**src/rtl/rtc_pkg.sv**
```systemverilog
// rtc_pkg: shared widths, range limits and set-handshake state type for the
// time-of-day counter.
package rtc_pkg;

  localparam int SEC_W  = 6;
  localparam int MIN_W  = 6;
  localparam int HOUR_W = 5;

  localparam logic [SEC_W-1:0] SEC_MAX = 6'd59;
  localparam logic [MIN_W-1:0] MIN_MAX = 6'd59;

  // IDLE: ready to accept a set request; ACK: one-cycle back-off after a request.
  typedef enum logic {
    IDLE = 1'b0,
    ACK  = 1'b1
  } set_state_t;

endpackage

```
**src/rtl/rtc_mod_counter.sv**
```systemverilog
// rtc_mod_counter: modulo-(MAX+1) counter used for both prescalers and the
// sec/min/hour/day cascade.
// Ports:
//   clk, x_clr   clock, synchronous active-low clear
//   inc          advance by one this cycle
//   load         load load_val (wins over inc and suppresses carry)
//   load_val     value to load
//   count        current count 0..MAX
//   carry        combinational: this edge wraps MAX -> 0
module rtc_mod_counter #(
  parameter int W   = 6,
  parameter int MAX = 59
) (
  input  logic         clk,
  input  logic         x_clr,
  input  logic         inc,
  input  logic         load,
  input  logic [W-1:0] load_val,
  output logic [W-1:0] count,
  output logic         carry
);

  localparam logic [W-1:0] MAX_V = W'(MAX);

  assign carry = inc & ~load & (count == MAX_V);

  always_ff @(posedge clk) begin
    if (!x_clr) begin
      count <= '0;
    end else if (load) begin
      count <= load_val;
    end else if (inc) begin
      count <= carry ? '0 : count + W'(1);
    end
  end

endmodule

```
**src/rtl/rtc_time_counter.sv**
```systemverilog
// rtc_time_counter: prescaled time-of-day counter (seconds, minutes, hours,
// days) with a validated time-set handshake and run/stop control.
// Ports:
//   clk, x_clr            clock, synchronous active-low reset
//   run                   1 = time advances, 0 = hold
//   set_valid/set_ready   time-set handshake; set_err pulses on out-of-range set
//   set_sec/min/hour/day  time to load
//   tick_sub, tick_1s     one-cycle prescaler enables
//   tick_1m/1h/1d         one-cycle rollover enables
//   day_wrap              one-cycle pulse when the day counter wraps
//   sec/min/hour/day_count current time
// Optional build macro RTC_ALARM_EN adds alarm_en, alarm_set, alarm_sec,
// alarm_min, alarm_hour inputs and the alarm_hit output.
module rtc_time_counter
  import rtc_pkg::*;
#(
  parameter int CLK_DIV  = 50000000,
  parameter int SUB_DIV  = 50000,
  parameter int HOUR_MAX = 24,
  parameter int DAY_W    = 10
) (
  input  logic              clk,
  input  logic              x_clr,
  input  logic              run,
  input  logic              set_valid,
  output logic              set_ready,
  input  logic [SEC_W-1:0]  set_sec,
  input  logic [MIN_W-1:0]  set_min,
  input  logic [HOUR_W-1:0] set_hour,
  input  logic [DAY_W-1:0]  set_day,
  output logic              set_err,
  output logic              tick_sub,
  output logic              tick_1s,
  output logic              tick_1m,
  output logic              tick_1h,
  output logic              tick_1d,
  output logic              day_wrap,
  output logic [SEC_W-1:0]  sec_count,
  output logic [MIN_W-1:0]  min_count,
  output logic [HOUR_W-1:0] hour_count,
  output logic [DAY_W-1:0]  day_count
`ifdef RTC_ALARM_EN
  ,
  input  logic              alarm_en,
  input  logic              alarm_set,
  input  logic [SEC_W-1:0]  alarm_sec,
  input  logic [MIN_W-1:0]  alarm_min,
  input  logic [HOUR_W-1:0] alarm_hour,
  output logic              alarm_hit
`endif
);

  localparam int SUB_W = $clog2(SUB_DIV + 1);
  localparam int DIV_W = $clog2(CLK_DIV + 1);

  set_state_t state;
  logic       accept, in_range, load;
  logic       sub_carry, div_carry, sec_carry, min_carry, hour_carry, day_carry;
  logic [SUB_W-1:0] unused_sub_cnt;
  logic [DIV_W-1:0] unused_div_cnt;

  assign in_range = (set_sec <= SEC_MAX) && (set_min <= MIN_MAX) &&
                    (int'(set_hour) < HOUR_MAX);
  assign accept   = set_valid & set_ready;
  // An accepted load suppresses every carry in the cascade, so a set that
  // lands on a tick edge issues no tick pulses.
  assign load     = accept & in_range;

  always_ff @(posedge clk) begin
    if (!x_clr) begin
      state     <= IDLE;
      set_ready <= 1'b0;
      set_err   <= 1'b0;
    end else begin
      set_err <= 1'b0;
      case (state)
        IDLE: begin
          if (accept) begin
            state     <= ACK;
            set_ready <= 1'b0;
            set_err   <= ~in_range;
          end else begin
            set_ready <= 1'b1;
          end
        end
        ACK: begin
          state     <= IDLE;
          set_ready <= 1'b1;
        end
        default: begin
          state     <= IDLE;
          set_ready <= 1'b0;
        end
      endcase
    end
  end

  rtc_mod_counter #(.W(SUB_W), .MAX(SUB_DIV - 1)) u_sub_pre (
    .clk(clk), .x_clr(x_clr), .inc(run), .load(load), .load_val('0),
    .count(unused_sub_cnt), .carry(sub_carry)
  );

  rtc_mod_counter #(.W(DIV_W), .MAX(CLK_DIV - 1)) u_sec_pre (
    .clk(clk), .x_clr(x_clr), .inc(run), .load(load), .load_val('0),
    .count(unused_div_cnt), .carry(div_carry)
  );

  rtc_mod_counter #(.W(SEC_W), .MAX(int'(SEC_MAX))) u_sec (
    .clk(clk), .x_clr(x_clr), .inc(div_carry), .load(load), .load_val(set_sec),
    .count(sec_count), .carry(sec_carry)
  );

  rtc_mod_counter #(.W(MIN_W), .MAX(int'(MIN_MAX))) u_min (
    .clk(clk), .x_clr(x_clr), .inc(sec_carry), .load(load), .load_val(set_min),
    .count(min_count), .carry(min_carry)
  );

  rtc_mod_counter #(.W(HOUR_W), .MAX(HOUR_MAX - 1)) u_hour (
    .clk(clk), .x_clr(x_clr), .inc(min_carry), .load(load), .load_val(set_hour),
    .count(hour_count), .carry(hour_carry)
  );

  rtc_mod_counter #(.W(DAY_W), .MAX((1 << DAY_W) - 1)) u_day (
    .clk(clk), .x_clr(x_clr), .inc(hour_carry), .load(load), .load_val(set_day),
    .count(day_count), .carry(day_carry)
  );

  // Pulses register on the same edge the counters update, so counts already
  // show the new value while a pulse is high.
  always_ff @(posedge clk) begin
    if (!x_clr) begin
      tick_sub <= 1'b0;
      tick_1s  <= 1'b0;
      tick_1m  <= 1'b0;
      tick_1h  <= 1'b0;
      tick_1d  <= 1'b0;
      day_wrap <= 1'b0;
    end else begin
      tick_sub <= sub_carry;
      tick_1s  <= div_carry;
      tick_1m  <= sec_carry;
      tick_1h  <= min_carry;
      tick_1d  <= hour_carry;
      day_wrap <= day_carry;
    end
  end

`ifdef RTC_ALARM_EN
  logic [SEC_W-1:0]  alm_sec;
  logic [MIN_W-1:0]  alm_min;
  logic [HOUR_W-1:0] alm_hour;

  always_ff @(posedge clk) begin
    if (!x_clr) begin
      alm_sec  <= '0;
      alm_min  <= '0;
      alm_hour <= '0;
    end else if (alarm_set) begin
      alm_sec  <= alarm_sec;
      alm_min  <= alarm_min;
      alm_hour <= alarm_hour;
    end
  end

  // tick_1s is never raised by a set-load, so a load cannot fire the alarm.
  assign alarm_hit = tick_1s & alarm_en & (sec_count == alm_sec) &
                     (min_count == alm_min) & (hour_count == alm_hour);
`endif

endmodule
```
**config.mk**
```make
export PLATFORM = ihp-sg13g2
export DESIGN_NAME = rtc_time_counter
export DESIGN_NICKNAME = d
export VERILOG_FILES = /design/src/rtl/rtc_pkg.sv /design/src/rtl/rtc_mod_counter.sv /design/src/rtl/rtc_time_counter.sv
export SDC_FILE = /design/constraint.sdc
export NUM_CORES = 1
export LEC_CHECK = 0
export BUFFER_PORTS_ARGS = -buffer_cell sg13g2_buf_4
export CAP_MARGIN = 20
export CORE_UTILIZATION = 45
export CTS_CLUSTER_SIZE = 8
export DETAILED_ROUTE_END_ITERATION = 8
export GPL_TIMING_DRIVEN = 1
export MAX_ROUTING_LAYER = Metal4
export PLACE_DENSITY = 0.66
export SLEW_MARGIN = 40
export SYNTH_ARGS = -nofsm -noshare
export SYNTH_HDL_FRONTEND = slang
export SYNTH_SLANG_ARGS = --single-unit
```
**constraint.sdc**
```tcl
create_clock -name clk -period 1.99 [get_ports clk]
set_clock_uncertainty 0.15 [all_clocks]
set_input_delay 0.199 -clock clk [delete_from_list [all_inputs] [get_ports clk]]
set_output_delay 0.199 -clock clk [all_outputs]
set_load 0.01 [all_outputs]
```
# [Word level (Yosys, flattened, before mapping)]
# Index checks and enable logic that the tools add are counted.
[totals] regBits=78 latchBits=0 mem_bits_rw=0 mem_bits_ro=0 input_bits=31 out_inout_bits=35 elab_cells=74 n_memories=0
[classes] n_addsub=6 multipliers=0 div=0 order_cmp=3 eq_ne=6 n_shift=0 mux=18 bitwise_logic=18 reduce_logical=8
[op_table] operator="$mux W6" n=6
[op_table] operator="$mux W10" n=3
[op_table] operator="$add A26 B1 Y26 const B" n=1
[op_table] operator="$eq A26 B26 Y1 const B" n=1
[op_table] operator="$mux W26" n=1
[op_table] operator="$add A16 B1 Y16 const B" n=1
[op_table] operator="$eq A16 B16 Y1 const B" n=1
[op_table] operator="$mux W16" n=1
[op_table] operator="$mux W5" n=3
[op_table] operator="$and A1 B1 Y1" n=13
[op_table] operator="$add A6 B1 Y6 const B" n=2
[op_table] operator="$eq A6 B6 Y1 const B" n=2
[op_table] operator="$le A6 B6 Y1 const B" n=2
[op_table] operator="$add A10 B1 Y10 const B" n=1
[op_table] operator="$eq A10 B10 Y1 const B" n=1
[op_table] operator="$reduce_bool A2 Y1" n=4
[op_table] operator="$add A5 B1 Y5 const B" n=1
[op_table] operator="$eq A5 B5 Y1 const B" n=1
[op_table] operator="$lt A5 B5 Y1 const B" n=1
[op_table] operator="$not A1 Y1" n=5
[op_table] operator="$pmux W1 S2" n=2
[op_table] operator="$reduce_or A3 Y1" n=1
[op_table] operator="$logic_and A1 B1 Y1" n=2
[op_table] operator="$mux W1" n=2
[op_table] operator="$reduce_or A2 Y1" n=1

# [Logic depth before layout (Yosys ltp)]
# Gate-level depths: netlist (run 1).
[logic_depth] depth_word=18 mapped_depth=9 mapped_depth_nobuf=6

# [Modules after synthesis]
# A second synthesis (run 1) with hierarchy kept.
[hier_totals] hier_cells=575 hier_area_um2=8777.7
[by_module_without_submodules] module="rtc_mod_counter at u_sec_pre" instances=1 cells_per_inst=222 area_each_um2=3249.4 seq_area_each_um2=1273.7
[by_module_without_submodules] module="rtc_mod_counter at u_sub_pre" instances=1 cells_per_inst=142 area_each_um2=2028.4 seq_area_each_um2=783.8
[by_module_without_submodules] module="rtc_mod_counter at u_min ..." instances=2 cells_per_inst=44 area_each_um2=676.7 seq_area_each_um2=293.9
[by_module_without_submodules] module="rtc_mod_counter at u_day" instances=1 cells_per_inst=65 area_each_um2=1045.1 seq_area_each_um2=489.9
[by_module_without_submodules] module="rtc_time_counter" instances=1 cells_per_inst=27 area_each_um2=604.2 seq_area_each_um2=440.9
[by_module_without_submodules] module="rtc_mod_counter at u_hour" instances=1 cells_per_inst=31 area_each_um2=497.1 seq_area_each_um2=244.9

# [Least setup slack after synthesis (run 1)]
# No wires, ideal clock.
[synth_timing] kind="reg2reg" startpoint="reg u_sec_pre.count[13]" endpoint="reg u_day.count[9]" setup_time_ns=0.128 t_arrival_ns=1.223 t_required_ns=1.712 path_slack_ns=0.489 stages_incl_launch_ff=10 n_path_buf=3 synth_period_minus_slack_ns=1.501 cell_sequence="dfrbpq_1 and3_1 buf_8 and4_1 nand4_1 buf_2 buf_8 nor4_1 xnor2_1 a21oi_1"
[synth_between] elab_chain_len=13 elab_cells_between_ends=14 cone_classes="eq/ne (1); mux (3); bitwise (9); reduce/logical (1)"
[synth_lines] element="from (decl)" line_no="rtc_mod_counter.sv:19" rtl="output logic [W-1:0] count,"
[synth_lines] element="from (signal assigned)" line_no="rtc_mod_counter.sv:31" rtl="count <= load_val;"
[synth_lines] element="from (signal assigned)" line_no="rtc_mod_counter.sv:33" rtl="count <= carry ? '0 : count + W'(1);"
[synth_lines] element="$eq A26 B26 Y1 *" line_no="rtc_mod_counter.sv:25" rtl="assign carry = inc & ~load & (count == MAX_V);"
[synth_lines] element="$and A1 B1 Y1 * (7 in a row)" line_no="rtc_mod_counter.sv:25"
[synth_lines] element="$and A1 B1 Y1 (2 in a row)" line_no="rtc_mod_counter.sv:25"
[synth_lines] element="$mux W10" line_no="rtc_mod_counter.sv:33"
[synth_lines] element="$mux W10" line_no="rtc_mod_counter.sv:32" rtl="end else if (inc) begin"
[synth_lines] element="$mux W10" line_no="rtc_mod_counter.sv:30" rtl="end else if (load) begin"
[synth_lines] element="to (signal assigned)" line_no="rtc_mod_counter.sv:31"
[synth_lines] element="to (signal assigned)" line_no="rtc_mod_counter.sv:33"
[synth_lines] element="to (decl)" line_no="rtc_mod_counter.sv:19"
# Every way passes the cells marked *; elsewhere a longest branch is shown, timed or not. The select of a mux whose other input is x is not followed.
# A chain may end at the register's enable or synchronous reset.

# [Worst setup path after layout (run 1)]
[layout_timing] startpoint="in set_sec[4]" endpoint="reg u_min.count[5]"
[layout_between] elab_chain_len=14 elab_cells_between_ends=15 cone_classes="order compare (1); mux (3); bitwise (8); reduce/logical (3)"
[layout_lines] element="from (decl)" line_no="rtc_time_counter.sv:27" rtl="input logic [SEC_W-1:0] set_sec,"
[layout_lines] element="$le A6 B6 Y1 *" line_no="rtc_time_counter.sv:62" rtl="assign in_range = (set_sec <= SEC_MAX) && (set_min <= MIN_MAX) &&"
[layout_lines] element="$logic_and A1 B1 Y1 * (2 in a row)" line_no="rtc_time_counter.sv:62"
[layout_lines] element="$and A1 B1 Y1 *" line_no="rtc_time_counter.sv:67" rtl="assign load = accept & in_range;"
[layout_lines] element="$not A1 Y1" line_no="rtc_mod_counter.sv:25"
[layout_lines] element="$and A1 B1 Y1 (6 in a row)" line_no="rtc_mod_counter.sv:25"
[layout_lines] element="$mux W6" line_no="rtc_mod_counter.sv:33"
[layout_lines] element="$mux W6" line_no="rtc_mod_counter.sv:32"
[layout_lines] element="$mux W6" line_no="rtc_mod_counter.sv:30"
[layout_lines] element="to (signal assigned)" line_no="rtc_mod_counter.sv:31"
[layout_lines] element="to (signal assigned)" line_no="rtc_mod_counter.sv:33"
[layout_lines] element="to (decl)" line_no="rtc_mod_counter.sv:19"
# Marked as above.

==> metrics.txt, run 1 <==
H-tree Lvls 4; Num Clock Sinks 78; status finished with violations; Layout fillers 900; YS warnings 1; clock tree from TritonCTS done; Die W 166 um; r2r endpoint u_day.count[2]; R2R depth 8; synthesis-stage register bit count 78; post-synth design cell area 7740 um^2; CP endpoint kind flop; routed len/inst about 22 um; Tapcells 0; total gr overflow 0; Hold Path Sink set_err; CP Data Required Time slightly above 2 ns; Distinct cells, synth 32; ys flop type dfrbpq_1; most frequent cell after synthesis dfrbpq_1; P_leak 473 nW; antenna violations before repair 0; max_cap viols 0; R2R Setup Slk 0.25 ns; Die Ht between 150 and 200 um; GR Util All Layers 0.103; Mean Syn Cell Area about 17 um^2; nets between 600 and 700; cell taking the most area after synthesis dfrbpq_1; total placed instance area ~9200 um^2; RSZ-0062 raised after global routing no; post-synth top area share 0.494; total CTS buffers 17; Worst Setup SP set_sec[4]; Via density ~5.5; sequential element share of the synthesized area 0.494; root buf cell buf_4; largest net degree at the start of global routing 17; Residual DRC 0; Multi-input gate area 3510 um^2; maximum VDD drop between 0.002 and 0.003 V; Max clock buf depth 2; Setup TNS Final 0 ns; area grow syn2layout 30.3%; fin. max-slew vios 0; Hold Crit Class primary input to flop; worst hold stages 4; vias in the first global route 3751; Final Setup Violations 0; Synth top cells by count dfrbpq_1, nor2_1, xnor2_1; DRT iter0 DRCs 149; min cycle time layout between 1.5 and 2 ns; DR pass1 iterations 4; setup ws final 0.248 ns; Worst-Skew Late Latency ~0.34 ns; PD cells around 340 nW/um^2; routability cong. about 0.63; share of layout cells above drive strength 1 0.149; IO Count 66; Final Hold Viols 0; port buffer count 65; Synth area leaders dfrbpq_1, xnor2_1, nor2_1; crit path launch type primary input; Hold Path Origin set_min[5]; vias 3629; Worst-Margin Slew 0.363 ns; first-pass GRT wire length 23600 um; Core Area 16800 um^2; Routed Antenna Nets 0; Post-CTS Setup Repair Bufs 0; Worst EP arrival 1.80 ns; n_diodes 0; Tcrit/Tclk final 0.875; reg2reg start u_sec_pre.count[13]; CP Max Fanout 7; failing checks max-fanout violations; WS Path Type primary input to flop; max_slew headroom 0.855; Initial Util 0.461; DP HPWL 11100 um; Final Power 3.46 mW; Die ar. 27600 um^2; Synth Instances 466; pins over their fanout limit 1; Post-Route WL 14300 um; final instance area 10100 um^2; Place WS 0.264 ns; Peak Freq roughly 570 MHz; FF+latch area 3820 um^2; row count 34; clock edge transition at the registers on the reported setup and hold paths ~0.03 ns
[layout by cell type, fill, tap and decap left out, types with 19 or more instances in the layout]
master,count
dfrbpq_1,78
tiehi,78
buf_4,67
nor2_1,52
xnor2_1,36
o21ai_1,34
nand2_1,33
nand3_1,33
a21oi_1,31
dlygate4sd3_1,30
buf_1,29
inv_1,24
xor2_1,19
[critical path, cell delays in order]
cell           delay (ns)
dlygate4sd3_1        0.36
buf_4                0.10
nand4_1              0.16
nand3_1              0.12
or2_1                0.18
buf_2                0.17
o21ai_1              0.07
dlygate4sd3_1        0.38
a21oi_1              0.06
[flip-flops by register name, indices dropped and copies added, names as in the netlist]
name,flops
u_sec_pre.count,26
u_sub_pre.count,16
u_day.count,10
u_min.count,6
u_sec.count,6
u_hour.count,5
day_wrap,1
set_err,1
set_ready,1
state,1
tick_1d,1
tick_1h,1
tick_1m,1
tick_1s,1
tick_sub,1
[metrics by stage]
step                      hold WS, ns  cells   util
after floorplan                0.0949    543      -
after global placement          0.108    609  0.548
after detailed placement        0.113    609  0.548
after CTS                       0.119    658  0.601
after global routing            0.127    658  0.601
final                           0.119    658  0.601
[repair_timing]
| action | CTS | global route |
|---|---|---|
| hold buffers | 30 | 0 |
| gates resized for setup | 0 | 0 |
| endpoints found under the hold margin | 33 | 0 |
[cells by family (layout without fill, tap and decap cells)]
group           count (synthesis)  after routing  share of synthesized area
simple gates                  207            207                      0.259
compound gates                 71             71                     0.0856
flops                          78             78                      0.494
other cells                     1             78                   0.000938
buf+inv                        52            167                     0.0525
mux                             2              2                    0.00469
xor+xnor                       55             55                      0.103
[where the power goes]
| part | total, mW | internal [mW] | switching, mW |
|---|---|---|---|
| Clock | 1.02 | 0.609 | 0.410 |
| Sequential | 2.20 | 2.17 | 0.0323 |
| Combinational | 0.234 | 0.128 | 0.106 |
| Total | 3.46 | 2.91 | 0.549 |
[worst max-delay path by stage]
stage	to	cells past startpoint
global route	u_day.count[0]	10
global placement	u_day.count[8]	9
CTS	u_day.count[2]	8
floorplan	u_day.count[9]	9
finish	u_min.count[5]	9
detailed placement	u_day.count[2]	8
[area by class of cell]
| cell class | instances | area share |
|---|---|---|
| Sequential cell | 78 | 0.379 |
| Multi-Input combinational cell | 335 | 0.348 |
| Timing Repair Buffer | 126 | 0.165 |
| Tie cell | 78 | 0.0561 |
| Clock buffer | 17 | 0.0389 |
| Inverter | 22 | 0.0119 |
| Clock inverter | 2 | 0.00108 |
[routing by layer]
metal | vias up | part of all wire | routed length, um | track usage
Metal4 | 0 | 0.037 | 532 | 0
Metal5 | - | 0 | 0 | -
Metal1 | 1958 | - | - | -
Metal2 | 1591 | 0.54 | 7750 | 0.192
Metal3 | 80 | 0.42 | 6040 | 0.113
Note: power is estimated with default switching activity, not from simulation.
==> run 2: changes to the inputs <==
--- a/config.mk
+++ b/config.mk
@@ -12,7 +12,7 @@
 export DETAILED_ROUTE_END_ITERATION = 8
 export GPL_TIMING_DRIVEN = 1
 export MAX_ROUTING_LAYER = Metal4
-export PLACE_DENSITY = 0.66
+export PLACE_DENSITY = 0.69
 export SLEW_MARGIN = 40
 export SYNTH_ARGS = -nofsm -noshare
 export SYNTH_HDL_FRONTEND = slang
==> run 2 against run 1 <==
  * The flow still finishes with violations (max-fanout violations)
  * Hold slack worse by 0.023 ns
  * Final cell count up 0.30%
  * Maximum frequency up 0.11%
  * First-iteration DRC count down 27%
  * Critical path depth up 1
  * Worst setup slack better by 0.0019 ns
  * Cell area up 0.14%
  * Sequential power about the same
  * Clock power about the same
  * Register-to-register slack about the same
  * Combinational power about the same
==> metrics.txt, run 2 (synthesized netlist as in run 1, its figures left out) <==
DP HPWL 11200 um (+1.3%); Setup TNS Final 0 ns (unchanged); Core Area 16800 um^2 (unchanged); Post-Route WL 14400 um (+0.39%); most frequent cells in the layout dfrbpq_1, tiehi, buf_4, nor2_1, xnor2_1; maximum VDD drop 0.00554 V (+88%); Final Setup Violations 0 (unchanged); crit path launch type primary input; PD cells 342 nW/um^2 (-0.29%); area grow syn2layout 30.4%; Via density 5.51 (-0.11%); DRT iter0 DRCs 109 (-27%); Final Hold Viols 0 (unchanged); routability cong. 0.639 (+1.5%); WS Path Type primary input to flop; Residual DRC 0 (unchanged); Metal2 Routed Length 7980 um (+3.0%); final instance area 10100 um^2 (+0.14%); row count 34 (unchanged); Post-CTS Setup Repair Bufs 0 (unchanged); Worst-Margin Slew 0.366 ns (+0.00238 ns); Int Pwr 2.91 mW (about the same); root buf cell buf_4; first-pass GRT wire length 23500 um (-0.64%); clock tree from TritonCTS done; pins over their fanout limit 1 (unchanged); Die W 166 um (unchanged); Largest Register u_sec_pre.count; Worst path max stage delay 0.35 ns (-0.03 ns); crit-path leading delay family buffers and inverters; status finished with violations; Die ar. 27600 um^2 (unchanged); RSZ-0062 raised after global routing no; routed len/inst 21.8 um (about the same); Layout fillers 879 (-2.3%); Clock power frac 0.293 (-0.002); min cycle time layout 1.74 ns (-0.00188 ns); total placed instance area 9200 um^2 (+0.16%); antenna violations before repair 0 (unchanged); CP Max Fanout 8 (+1); clock edge transition at the registers on the reported setup and hold paths 0.03 ns (about the same); vias in the first global route 3800 (+1.3%); Metal3 wire length 6080 um (+0.66%); n_diodes 0 (unchanged); fin. max-slew vios 0 (unchanged); Place WS 0.258 ns (-0.00533 ns); largest net degree at the start of global routing 17 (unchanged); vias 3636 (+0.19%); Cell Chain, Critical Path dlygate4sd3_1, buf_4, nand2b_1, nor4_2, nand4_1, buf_1, buf_2, nor4_1, xnor2_1, a21oi_1; wire length on Metal4 313 um (-41%); switch share 0.158 (-0.00117); nets 691 (+0.29%); total gr overflow 0 (unchanged); Psw 0.544 mW (-0.89%); Hold Crit Class primary input to flop; Buf+Inv Stages, Crit Path 4 (unchanged); Reg power frac 0.639 (about the same); max_slew headroom 0.854 (-0.000947); Worst EP arrival 1.79 ns (about the same); Die Ht 166 um (unchanged); failing checks max-fanout violations; Routed Antenna Nets 0 (unchanged); total CTS buffers 17 (unchanged); GR Util All Layers 0.102 (-0.00109); port buffer count 65 (unchanged); Num Clock Sinks 78 (unchanged); Tapcells 0 (unchanged); max_cap viols 0 (unchanged); Peak Freq 575 MHz (+0.11%); Tcrit/Tclk final 0.874 (-0.000945); IO Count 66 (unchanged); CP endpoint kind flop; number of flip-flops under the largest register name 26 (unchanged); Worst-Skew Late Latency 0.33 ns (about the same); CP Data Required Time 2.04 ns (about the same); share of layout cells above drive strength 1 0.153 (+0.00409); Initial Util 0.461 (unchanged); Top Registers u_sec_pre.count (26), u_sub_pre.count (16), u_day.count (10); setup ws final 0.250 ns (+0.00188 ns); CP max-delay cell dlygate4sd3_1; Max clock buf depth 2 (unchanged); H-tree Lvls 4 (unchanged); DR pass1 iterations 4 (unchanged); Combinational Power Share 0.068 (about the same); P_leak 477 nW (+0.89%)
run 2: changes by cell type in the layout (fill, tap and decap cells not counted):
cell,delta
buf_1,-1
buf_2,+4
buf_4,-1
run 2: per-stage QoR:
stage	utilization	hold slack (ns)	power, mW	instances
after detailed placement	0.549	0.111	2.42	611
after global routing	0.602	0.0916	3.57	660
after global placement	0.549	0.110	2.42	611
after CTS	0.602	0.0806	3.48	660
after floorplan	-	0.0949	2.31	543
final	0.602	0.0960	3.45	660
run 2: cell type report:
class / count / area (um^2) / area share
Tie cell: 78 / 566 / 0.0561
Sequential cell: 78 / 3820 / 0.378
Timing Repair Buffer: 128 / 1680 / 0.167
Clock buffer: 17 / 392 / 0.0388
Multi-Input combinational cell: 335 / 3510 / 0.347
Inverter: 22 / 120 / 0.0119
Clock inverter: 2 / 10.9 / 0.00108
run 2: worst paths after layout:
kind / start / to / slack, ns / cells after the start
setup reg to reg: u_sec_pre.count[2] / u_day.count[9] / 0.26 / 8
setup / recovery: run / u_day.count[9] / 0.25 / 10
hold reg to reg: state / state / 0.12 / 1
hold / removal: set_min[5] / set_err / 0.1 / 4
run 2: routing by layer:
metal   global-route usage  part of all wire  vias to the layer above
Metal1                   -                 -                     1964
Metal2               0.188              0.56                     1608
Metal3               0.112              0.42                       64
Metal4             0.00148             0.022                        0
Metal5                   -                 0                        -
run 2: tightest hold or removal path, stage by stage:
cell,delay (ns)
buf_4,0.06
nand4_1,0.05
nand3_1,0.13
and2_1,0.10
run 2: power by group through the flow:
| stage | clock, mW | combinational [mW] | sequential [mW] |
|---|---|---|---|
| final | 1.01 | 0.236 | 2.21 |
| after global routing | 1.10 | 0.259 | 2.21 |
| after CTS | 1.04 | 0.235 | 2.21 |
| after detailed placement | 0 | 0.197 | 2.23 |
| after global placement | 0 | 0.195 | 2.23 |
| after floorplan | 0 | 0.0903 | 2.22 |
run 2: timing repair:
item,4_1_cts,5_1_grt
hold buffers,30,0
resized for setup,0,0
hold endpoints to repair,33,0
==> run 3: changes to the inputs <==
--- a/config.mk
+++ b/config.mk
@@ -7,6 +7,7 @@
 export LEC_CHECK = 0
 export BUFFER_PORTS_ARGS = -buffer_cell sg13g2_buf_4
 export CAP_MARGIN = 20
+export CORE_ASPECT_RATIO = 0.8
 export CORE_UTILIZATION = 45
 export CTS_CLUSTER_SIZE = 8
 export DETAILED_ROUTE_END_ITERATION = 8
==> constraint.sdc (replaced) <==
create_clock -name clk -period 2.2 [get_ports clk]
set_clock_uncertainty 0.15 [all_clocks]
set_input_delay 0.22 -clock clk [delete_from_list [all_inputs] [get_ports clk]]
set_output_delay 0.22 -clock clk [all_outputs]
set_load 0.01 [all_outputs]
==> run 3 against run 2 <==
  * The run still ends with max-fanout violations unresolved
  * Critical path type is now flop to flop
  * Routed wire length rose by 2.9%
  * Sequential cell count did not move
  * Sequential share of layout area shrank 1.2 points
  * Die area is 0.21% higher
  * Count of clock-buffer cells in the layout stayed put
  * Critical path depth decreased by 2
  * Sequential power is 9.5% lower
  * Global-route usage grew 0.51 points
==> metrics.txt, run 3 (synthesized netlist as in run 1, its figures left out) <==
status finished with violations; failing checks max-fanout violations; Hold Path Sink u_hour.count[2]; maximum VDD drop 0.00838 V (+51%); Largest Register u_sec_pre.count; Final Power 3.76 mW (+8.9%); total gr overflow 0 (unchanged); Residual DRC 0 (unchanged); Hold Path Origin set_hour[2]; Multi-input gate area 3510 um^2 (unchanged); R2R depth 8 (unchanged); Via density 5.58 (+1.2%); fin. max-slew vios 0 (unchanged); Die Ht 152 um (-8.3%); share of layout cells above drive strength 1 0.150 (-0.00341); crit path launch type flop; Die W 182 um (+9.3%); CP endpoint kind flop; worst hold stages 3 (-1); root buf cell buf_8; total CTS buffers 17 (unchanged); most frequent cells in the layout dfrbpq_1, tiehi, buf_4, nor2_1, xnor2_1; R2R Setup Slk 0.17 ns (-0.09 ns); Max clock buf depth 2 (unchanged); P_leak 455 nW (-4.7%); max_cap viols 0 (unchanged); largest net degree at the start of global routing 17 (unchanged); FF+latch area 3820 um^2 (unchanged); Peak Freq 492 MHz; Hold Crit Class primary input to flop; routability cong. 0.629 (-1.6%); WS Path Type flop to flop; Final Hold Viols 0 (unchanged); CTS-repair resized insts 0 (unchanged); n_diodes 0 (unchanged); Top Registers u_sec_pre.count (26), u_sub_pre.count (16), u_day.count (10); clock tree from TritonCTS done; Tapcells 0 (unchanged); clock edge transition at the registers on the reported setup and hold paths 0.03 ns (about the same); min cycle time layout 2.03 ns; Layout Utilization 0.630 (+0.0284); hold buffer count at cts 31 (+3.3%); DRT iter0 DRCs 221 (+100%); DP HPWL 11200 um (-0.30%); reg2reg start u_sec_pre.count[2]; row count 30 (-12%); CP Max Fanout 8 (unchanged); pins over their fanout limit 1 (unchanged); first-pass GRT wire length 24300 um (+3.5%); Post-CTS Setup Repair Bufs 0 (unchanged); worst-case hold slack 0.0231 ns (-0.0729 ns); area grow syn2layout 34.7%; CP Data Required Time 2.23 ns (+0.19 ns); setup ws final 0.168 ns (-0.0822 ns); Place WS 0.334 ns (+0.0760 ns); Worst-Skew Late Latency 0.30 ns (-0.03 ns); Worst EP arrival 2.06 ns (+0.27 ns); number of flip-flops under the largest register name 26 (unchanged); Die ar. 27700 um^2 (+0.21%); r2r endpoint u_min.count[2]; Num Clock Sinks 78 (unchanged); Setup TNS Final 0 ns (unchanged); RSZ-0062 raised after global routing no; vias in the first global route 3845 (+1.2%); routed len/inst 22.6 um (+3.7%); Worst-Margin Slew 0.353 ns (-0.0126 ns); H-tree Lvls 4 (unchanged); IO Count 66 (unchanged); max_slew headroom 0.859 (+0.00501); Final Setup Violations 0 (unchanged); GR Util All Layers 0.107 (+0.00508); PD cells 361 nW/um^2 (+5.5%); DR pass1 iterations 4 (unchanged); Routed Antenna Nets 0 (unchanged); antenna violations before repair 0 (unchanged); port buffer count 65 (unchanged); Layout fillers 822 (-6.5%); Initial Util 0.468 (+0.00647); Tcrit/Tclk final 0.924; vias 3653 (+0.47%); Core Area 16500 um^2 (-1.4%); Post-Route WL 14800 um (+2.9%); nets 686 (-0.72%)
run 3: power by group:
group | internal, mW | switching, mW | total (mW)
clock | 1.09 | 0.460 | 1.55
combinational | 0.115 | 0.0984 | 0.213
sequential | 1.97 | 0.0293 | 2.00
total | 3.17 | 0.588 | 3.76
run 3: area by class of cell:
type	instances	share of cell area
repair buffers	123	0.159
clock inverters	2	0.00104
multi-input cells	335	0.336
flip-flops and latches	78	0.366
tie cells	78	0.0543
clock buffers	17	0.0719
inverters	22	0.0115
run 3: metal layers:
metal,up-vias,wire (um),GRT usage
Metal4,0,462,0
Metal3,86,6600,0.124
Metal2,1611,7730,0.190
Metal5,-,0,-
Metal1,1956,-,-
run 3: worst max-delay path: stages, from the launching register on:
cell and delay, ns:
dfrbpq_1 0.21, and3_1 0.17, and4_1 0.23, nand4_1 0.23
buf_1 0.21, nor4_1 0.16, o21ai_1 0.10, a21oi_1 0.08
dlygate4sd3_1 0.37
run 3: worst max-delay path by stage:
| stage | startpoint | to | slack, ns | cells after the start |
|---|---|---|---|---|
| detailed placement | u_min.count[3] | u_day.count[1] | 0.33 | 7 |
| floorplan | u_sec_pre.count[13] | u_day.count[9] | 0.70 | 9 |
| global route | u_sec_pre.count[2] | u_min.count[2] | 0.02 | 8 |
| global placement | u_min.count[3] | u_day.count[3] | 0.36 | 7 |
| CTS | u_sec_pre.count[2] | u_min.count[2] | 0.18 | 8 |
| finish | u_sec_pre.count[2] | u_min.count[2] | 0.17 | 8 |
run 3: through the flow:
stage / std cells / cell area (um^2)
2_1_floorplan: 543 / 8300
3_3_place_gp: 605 / 9160
3_5_place_dp: 605 / 9160
4_1_cts: 655 / 10400
5_1_grt: 655 / 10400
6_report: 655 / 10400
